## src/rtl/bcd_to_binary_seq_if.sv

```systemverilog
// Request/result handshake bundle for the BCD-to-binary converter.
// master: requester/consumer side; slave: the converter.
interface bcd_to_binary_seq_if #(
  parameter int unsigned BIT = 9
) ();

  logic           in_valid;
  logic           in_ready;
  logic [3:0]     hundreds;
  logic [3:0]     tens;
  logic [3:0]     ones;
  logic           out_valid;
  logic           out_ready;
  logic [BIT-1:0] number;
  logic           err;

  modport master (
    output in_valid, hundreds, tens, ones, out_ready,
    input  in_ready, out_valid, number, err
  );

  modport slave (
    input  in_valid, hundreds, tens, ones, out_ready,
    output in_ready, out_valid, number, err
  );

endinterface

```

## src/rtl/bcd_to_binary_seq.sv

```systemverilog
// Iterative 3-digit BCD-to-binary converter. One digit per cycle, valid/ready
// on both sides. Invalid digits give err=1/number=0; results above 2^BIT-1
// saturate to all ones with err=1.
module bcd_to_binary_seq #(
  parameter int unsigned BIT = 9
) (
  input logic                clk,
  input logic                reset,
  bcd_to_binary_seq_if.slave bus
);

  localparam int unsigned MaxVal = (1 << BIT) - 1;

  typedef enum logic [1:0] {StIdle, StConv, StDone} state_e;

  state_e         state_q, state_d;
  logic [3:0]     hun_q, hun_d;
  logic [3:0]     ten_q, ten_d;
  logic [3:0]     one_q, one_d;
  logic [9:0]     acc_q, acc_d;
  logic [1:0]     step_q, step_d;
  logic           bad_q, bad_d;
  logic [BIT-1:0] number_q, number_d;
  logic           err_q, err_d;

  logic [3:0]     digit;
  logic [9:0]     acc_step;

  // Digit consumed by the current CONV step: hundreds, tens, then ones.
  always_comb begin
    digit = 4'd0;
    case (step_q)
      2'd0:    digit = hun_q;
      2'd1:    digit = ten_q;
      2'd2:    digit = one_q;
      default: digit = 4'd0;
    endcase
  end

  // acc*10 + digit; max 999 so 10 bits never wrap.
  assign acc_step = (acc_q << 3) + (acc_q << 1) + {6'd0, digit};

  // Next-state and datapath update.
  always_comb begin
    state_d  = state_q;
    hun_d    = hun_q;
    ten_d    = ten_q;
    one_d    = one_q;
    acc_d    = acc_q;
    step_d   = step_q;
    bad_d    = bad_q;
    number_d = number_q;
    err_d    = err_q;
    unique case (state_q)
      StIdle: begin
        if (bus.in_valid) begin
          hun_d   = bus.hundreds;
          ten_d   = bus.tens;
          one_d   = bus.ones;
          acc_d   = 10'd0;
          step_d  = 2'd0;
          // Flag is captured now; the steps still run so latency is fixed.
          bad_d   = (bus.hundreds > 4'd9) || (bus.tens > 4'd9) || (bus.ones > 4'd9);
          state_d = StConv;
        end
      end
      StConv: begin
        acc_d  = acc_step;
        step_d = step_q + 2'd1;
        if (step_q == 2'd2) begin
          state_d = StDone;
          if (bad_q) begin
            number_d = '0;
            err_d    = 1'b1;
          end else if (32'(acc_step) > MaxVal) begin
            number_d = {BIT{1'b1}};
            err_d    = 1'b1;
          end else begin
            number_d = BIT'(acc_step);
            err_d    = 1'b0;
          end
        end
      end
      StDone: begin
        if (bus.out_ready) begin
          state_d = StIdle;
        end
      end
      default: state_d = StIdle;
    endcase
  end

  // State register with synchronous reset; an in-flight request is dropped.
  always_ff @(posedge clk) begin
    if (reset) begin
      state_q  <= StIdle;
      hun_q    <= 4'd0;
      ten_q    <= 4'd0;
      one_q    <= 4'd0;
      acc_q    <= 10'd0;
      step_q   <= 2'd0;
      bad_q    <= 1'b0;
      number_q <= '0;
      err_q    <= 1'b0;
    end else begin
      state_q  <= state_d;
      hun_q    <= hun_d;
      ten_q    <= ten_d;
      one_q    <= one_d;
      acc_q    <= acc_d;
      step_q   <= step_d;
      bad_q    <= bad_d;
      number_q <= number_d;
      err_q    <= err_d;
    end
  end

  assign bus.in_ready  = (state_q == StIdle);
  assign bus.out_valid = (state_q == StDone);
  assign bus.number    = number_q;
  assign bus.err       = err_q;

endmodule
```

## src/flat_wrapper.sv

```systemverilog
// flat-port wrapper written by rule: the top's interface ports become plain ports
module bcd_to_binary_seq_flat 
#(
  parameter int unsigned BIT = 9
)
  (clk, reset, bus_in_valid, bus_hundreds, bus_tens, bus_ones, bus_out_ready, bus_in_ready, bus_out_valid, bus_number, bus_err);
  bcd_to_binary_seq_if #(.BIT(BIT)) bus_i ();
  input logic clk;
  input logic reset;
  input wire logic [$bits(bus_i.in_valid)-1:0] bus_in_valid;
  input wire logic [$bits(bus_i.hundreds)-1:0] bus_hundreds;
  input wire logic [$bits(bus_i.tens)-1:0] bus_tens;
  input wire logic [$bits(bus_i.ones)-1:0] bus_ones;
  input wire logic [$bits(bus_i.out_ready)-1:0] bus_out_ready;
  output wire logic [$bits(bus_i.in_ready)-1:0] bus_in_ready;
  output wire logic [$bits(bus_i.out_valid)-1:0] bus_out_valid;
  output wire logic [$bits(bus_i.number)-1:0] bus_number;
  output wire logic [$bits(bus_i.err)-1:0] bus_err;
  assign bus_i.in_valid = bus_in_valid;
  assign bus_i.hundreds = bus_hundreds;
  assign bus_i.tens = bus_tens;
  assign bus_i.ones = bus_ones;
  assign bus_i.out_ready = bus_out_ready;
  assign bus_in_ready = bus_i.in_ready;
  assign bus_out_valid = bus_i.out_valid;
  assign bus_number = bus_i.number;
  assign bus_err = bus_i.err;
  bcd_to_binary_seq #(.BIT(BIT)) u_core (.clk(clk), .reset(reset), .bus(bus_i));
endmodule
```

## config.mk

```make
export PLATFORM = ihp-sg13g2
export DESIGN_NAME = bcd_to_binary_seq_flat
export DESIGN_NICKNAME = d
export VERILOG_FILES = /design/src/rtl/bcd_to_binary_seq_if.sv /design/src/rtl/bcd_to_binary_seq.sv /design/src/flat_wrapper.sv
export SDC_FILE = /design/constraint.sdc
export NUM_CORES = 1
export LEC_CHECK = 0
export ABC_AREA = 1
export BUFFER_PORTS_ARGS = -buffer_cell sg13g2_buf_1
export CELL_PAD_IN_SITES_DETAIL_PLACEMENT = 1
export CELL_PAD_IN_SITES_GLOBAL_PLACEMENT = 1
export CORE_AREA = 18 18 106 109
export CTS_BUF_LIST = sg13g2_buf_8
export DETAILED_ROUTE_END_ITERATION = 6
export DIE_AREA = 0 0 124 127
export PLACE_DENSITY = 0.9
export SYNTH_ARGS = -nofsm -noshare
export SYNTH_HDL_FRONTEND = slang
export SYNTH_SLANG_ARGS = --single-unit
```

## constraint.sdc

```tcl
create_clock -name clk -period 5 [get_ports clk]
set_input_delay 1 -clock clk [delete_from_list [all_inputs] [get_ports clk]]
set_output_delay 1 -clock clk [all_outputs]
set_load 0.005 [all_outputs]
```

* After elaboration in Yosys (flattened, before gate mapping)
Cells that the tools add are included.
Operators by class: $add $sub $neg 3, $mul 0, div/mod/pow operators 0, magnitude comparators 4, eq/ne operators 7, shift operators 0, mux-type cells 13, bitwise operators 0, reductions and logical operators 9
Operators by type and width (number):
- two-way mux 9 bit | 3
- one-hot mux 9 bit (2 select lines) | 1
- > comparator 4 bit, second input constant | 3
- one-hot mux 4 bit (3 select lines) | 1
- adder 10 bit | 1
- adder 10 x 4 -> 10 bit | 1
- > comparator 10 x 9 -> 1 bit, second input constant | 1
- two-way mux 2 bit | 4
- one-hot mux 2 bit (3 select lines) | 1
- AND reduction 2 bit | 3
- equality test 2 x 1 -> 1 bit, second input constant | 2
- equality test 2 bit, second input constant | 2
- logical NOT 2 bit | 2
- != test 2 bit, second input constant | 2
- one-hot mux 2 bit (2 select lines) | 1
- AND reduction 3 bit | 1
- adder 2 x 1 -> 2 bit, second input constant | 1
- logical OR 1 bit | 2
- two-way mux 1 bit | 2
- != test 2 x 1 -> 1 bit, second input constant | 1
- nonzero test 2 bit | 1
Storage, ports and cells: register bits 36, bits in latches 0, bits in writable memories 0, bits in read-only memories 0, input port bits 16, output and inout bits 12, logic and storage cells 45, memories 0

* Depth between registers and ports, before layout
word-level depth 6, mapped depth 20, mapped depth without buffers 20

* Worst setup path before layout
Ideal clock, no wire load.
path type register -> register, start register u_core.step_q[1], end register u_core.number_q[0], in the netlist u_core.bus.number[0], setup time 0.127 ns, data arrival time 1.478 ns, path slack 3.395 ns, cell stages (with the launch flop) 19, buffers on the path 0, clock period less this slack 1.605 ns, cells stage by stage dfrbpq_1 -> inv_4 -> nor2_2 -> nand2_2 -> nand3_1 -> nand2_2 -> nand2_2 -> nand2_2 -> nand2_2 -> xnor2_1 -> o21ai_1 -> nand3_1 -> nand2_2 -> nand3_1 -> nand3_1 -> nand2_2 -> nand2_1 -> nand2_1 -> a21oi_2
On the way: longest elaborated chain between the ends 6
Ends and longest elaborated chain:
- start: declaration | line bcd_to_binary_seq.sv:21 | logic [1:0] step_q, step_d;
- start signal: assignment | line bcd_to_binary_seq.sv:111 | step_q <= step_d;
- equality test 2 bit, or another cell as far along | line bcd_to_binary_seq.sv:32, bcd_to_binary_seq.sv:70
- one-hot mux 4 bit (3 select lines) | line bcd_to_binary_seq.sv:32 | case (step_q)
- adder 10 x 4 -> 10 bit | line bcd_to_binary_seq.sv:41 | assign acc_step = (acc_q << 3) + (acc_q << 1) + {6'd0, digit};
- > comparator 10 x 9 -> 1 bit | line bcd_to_binary_seq.sv:75 | end else if (32'(acc_step) > MaxVal) begin
- two-way mux 9 bit | line bcd_to_binary_seq.sv:75
- two-way mux 9 bit | line bcd_to_binary_seq.sv:72 | if (bad_q) begin
- end signal: assignment | line bcd_to_binary_seq.sv:113 | number_q <= number_d;
- end: declaration | line bcd_to_binary_seq.sv:23 | logic [BIT-1:0] number_q, number_d;
Parallel ways exist; a longest one is shown, timed or not. A chain may end at the register's enable or synchronous reset.

* Final worst setup path
start register u_core.step_q[0], end register u_core.number_q[1], in the netlist u_core.bus.number[1]
Same word-level chain as after synthesis.

==> results.txt <==
----------------------------------------------------
[Clocking]
  Quantity of gates resized following cts ... 0
  Maximum buffer depth of the clock tree ... 2
  TritonCTS clock tree ... done
  Clock Latency Late Sink ... 0.17 ns
  Number of levels in the clock H-tree ... 3
  Number of CTS-inserted buffers ... 9
  Post-CTS Repair Setup Buffers ... 0
  CTS Sinks ... 36
  Clock transition at the registers of the reported paths ... 0.03 ns
  Number of buffers added to fix hold violations after cts ... 0
  Clock root cell ... sg13g2_buf_8

[Timing]
  Number of setup violations in the final report ... 0
  Worst Hold Slack ... 0.292 ns
  Pins over their fanout limit ... 0
  Final critical path time including I/O delays and setup ... 2.03 ns
  Least-Margin Pin Slew ... 0.321 ns
  Final-layout setup total negative slack ... 0 ns
  RSZ-0062 raised after global routing ... no
  Slew Limit Fails ... 0
  Total count of hold-check failures in the final report ... 0
  Period Utilization, post-route ... 40.5%
  Timing-limited maximum frequency ... 493 MHz
  Post-route clock skew ... 0.00184 ns
  Normalized max-slew margin ... 87.2%

[Route]
  Antenna-violating nets left ... 0
  DRC marker count from the first detailed-route iteration ... 80
  Number of DRC violations after detailed routing ... 0
  Total wire length after detailed routing ... 7.32 mm
  Routed len/inst ... 21.5 microns
  DR WL Metal3 ... 2.80 mm
  Via-to-Cell Ratio ... 5.41
  Metal2 wire length ... 4.41 mm
  Via total after detailed routing ... 1845
  Initial DRT Pass Iterations ... 4
  Routed wire length on Metal4 ... 115 microns

[Hold path]
  Hold Path Class ... reg -> reg

[Floorplan]
  Die outline width ... 124 microns
  Die boundary height ... 127 microns
  Row Count ... 23
  Starting density of the core ... 49.8%
  Area of the placeable core ... 0.00760 sq mm
  Die footprint ... 0.0157 sq mm
  Number of top-level pins ... 28
  Well-tap cell count ... 0

[Yosys]
  Seq cells post-synth ... 36
  Post-synthesis instance area ... 0.00378 sq mm
  Sequential fraction of the synthesis area ... 46.6%
  Post-synthesis mux area share ... 0%
  Post-synth cell types ... 20
  Mean cell area of the mapped netlist ... 14.5 sq um
  Share of the synthesized netlist area taken by xor and xnor gates ... 7.67%
  Main combinational cell family by area after synthesis ... simple AND/OR/NAND/NOR gates
  Top area cells in the synthesized netlist ... sg13g2_dfrbpq_1 (47%), sg13g2_nand2_1 (12%), sg13g2_a21oi_1 (6.5%)
  Share of the synthesized area in compound gates (AO/OA/AOI/OAI) ... 16.0%
  Yosys Warn Count ... 1
  Synthesized instance count ... 261
  Share of the synthesized area in the top cell type ... 46.6%
  Simple logic cell fraction of the synthesized area ... 24.2%
  Cell accounting for the most synthesized area ... sg13g2_dfrbpq_1

[Global route]
  Global-route usage over all layers ... 6.90%
  Initial antenna violation count ... 0
  Via count of the first global-routing pass ... 2017
  Global route overflow ... 0
  First-pass GRT wire length ... 12.4 mm
  Largest net degree at the start of global routing ... 9

[Setup path]
  CP Cell Sequence ... nor2_2, nand2_1, nand3_1, xnor2_1, nor2_2, a21oi_2, o21ai_1, nand3_1, nand2_2, nand3_1, nand2_1, nand2_2, nand2_2, buf_1, nand2_1, nand2_1, a21oi_2
  Worst-path maximum fanout ... 8
  Crit Path Class ... reg -> reg
  Critical path launch point type ... register
  Maximum cell stage delay along the critical path ... 0.25 ns
  Most Frequent Cell on Critical Path ... sg13g2_nand2_1
  Kind of end point of the critical path ... register
  Slowest library cell on the worst path ... sg13g2_dfrbpq_1
  Data arrival time of the critical path ... 2.07 ns
  Required arrival time at the worst endpoint ... 5.05 ns

[Final layout]
  Share of layout cells above drive strength 1 ... 11.1%
  Area growth from synthesis to layout ... 19.0%
  Number of nets in the layout ... 355
  Antenna Diode Count ... 0

[Placed design]
  Global placer's final weighted congestion ... 0.492
  Number of buffers inserted by port buffering ... 27
  HPWL after detailed placement ... 5.74 mm

[Job]
  Max capacitance violation total ... 0

[Pwr]
  Clk network pwr share ... 31.3%
  Overall power of the completed layout ... 0.000682 W
  Fraction of power consumed by sequential logic ... 60.4%
  Combinational power share ... 8.3%
  Int Power ... 0.000560 W
  Switching Share ... 17.8%
  Worst IR drop on VDD ... 0.815 mV
  Pleak ... 169 nW
  Power density over the cells ... 151 mW/mm^2
  Sw Pwr ... 0.000121 W

[Run status]
  Outcome ... completed

----------------------------------------------------
routing by layer:
metal	share of wire, %	vias up	GRT usage [%]
Metal1	-	988	-
Metal2	60	837	19.8
Metal3	38	20	9.28
Metal4	1.6	0	0
Metal5	0	-	0
worst paths after layout:
kind | from | to | slack [ns] | cells past startpoint
setup / recovery | u_core.step_q[0] | u_core.bus.number[1] | 2.97 | 17
hold / removal | u_core.one_q[1] | u_core.one_q[1] | 0.29 | 2
setup reg to reg | u_core.step_q[0] | u_core.bus.number[1] | 2.97 | 17
hold reg to reg | u_core.one_q[1] | u_core.one_q[1] | 0.29 | 2
power groups by stage:
stage                     sequential [W]  clock [W]  combinational [W]
after detailed placement        0.000415          0          0.0000552
after CTS                       0.000412   0.000217          0.0000562
after global routing            0.000413   0.000229          0.0000644
final                           0.000412   0.000213          0.0000565
after floorplan                 0.000413          0          0.0000399
after global placement          0.000415          0          0.0000535
state kept, by name (all words and copies together), names as in the netlist:
name,count
u_core.state_q,2
u_core.hun_q,4
u_core.step_q,2
u_core.bad_q,1
u_core.one_q,4
u_core.acc_q,9
u_core.bus.err,1
u_core.ten_q,4
u_core.bus.number,9
cell usage after synthesis:
master and count:
sg13g2_inv_1 23, sg13g2_nor2_1 6, sg13g2_tiehi 1, sg13g2_dfrbpq_1 36
sg13g2_nor2_2 6, sg13g2_o21ai_1 22, sg13g2_a21oi_1 27, sg13g2_nand2_2 11
sg13g2_a21oi_2 10, sg13g2_xnor2_1 16, sg13g2_xor2_1 4, sg13g2_nand3_1 9
sg13g2_a221oi_1 1, sg13g2_inv_4 1, sg13g2_nor2b_1 3, sg13g2_nand4_1 2
sg13g2_nand2_1 63, sg13g2_buf_1 8, sg13g2_inv_2 1, sg13g2_nand2b_1 11
critical path: cells and delay by family, from the launching register on:
kind | cells | cell delay, ns
and+or+nand+nor | 12 | 1.01
xor gates and xnor gates | 1 | 0.17
DFF | 1 | 0.25
AOI/OAI and AO/OA | 3 | 0.30
buffers and inverters | 1 | 0.17
through the flow:
| step | setup slack, ns | area, sq um | cells | util [%] |
|---|---|---|---|---|
| after floorplan | 3.39 | 4040 | 296 | - |
| after global placement | 3.05 | 4270 | 328 | 56.2 |
| after detailed placement | 3.00 | 4270 | 328 | 56.2 |
| after CTS | 2.96 | 4500 | 341 | 59.3 |
| after global routing | 2.70 | 4500 | 341 | 59.3 |
| final | 2.97 | 4500 | 341 | 59.3 |
cells by family after synthesis:
group	after synthesis
compound gates	60
xor+xnor	20
buf+inv	33
flops	36
other cells	1
simple gates	111
cells in the final DEF (no fill, tap or decap):
cell type,instances
sg13g2_nor2b_1,3
sg13g2_xor2_1,4
sg13g2_a21oi_2,10
sg13g2_o21ai_1,22
sg13g2_dfrbpq_1,36
sg13g2_nor2_2,6
sg13g2_a221oi_1,1
sg13g2_nand2_1,63
sg13g2_buf_8,9
sg13g2_xnor2_1,16
sg13g2_a21oi_1,27
sg13g2_nor2_1,6
sg13g2_nand3_1,9
sg13g2_nand4_1,2
sg13g2_inv_4,1
sg13g2_nand2b_1,11
sg13g2_tiehi,36
sg13g2_nand2_2,11
sg13g2_inv_1,27
sg13g2_buf_1,40
sg13g2_inv_2,1
final cells by class:
cell class | count | area [sq um]
fill | 563 | 3090
multi-input combinational | 191 | 1810
sequential | 36 | 1760
timing repair buffer | 40 | 290
tie | 36 | 261
clock buffer | 9 | 212
inverter | 25 | 143
clock inverter | 4 | 21.8
(Power assumes the default switching activity.)
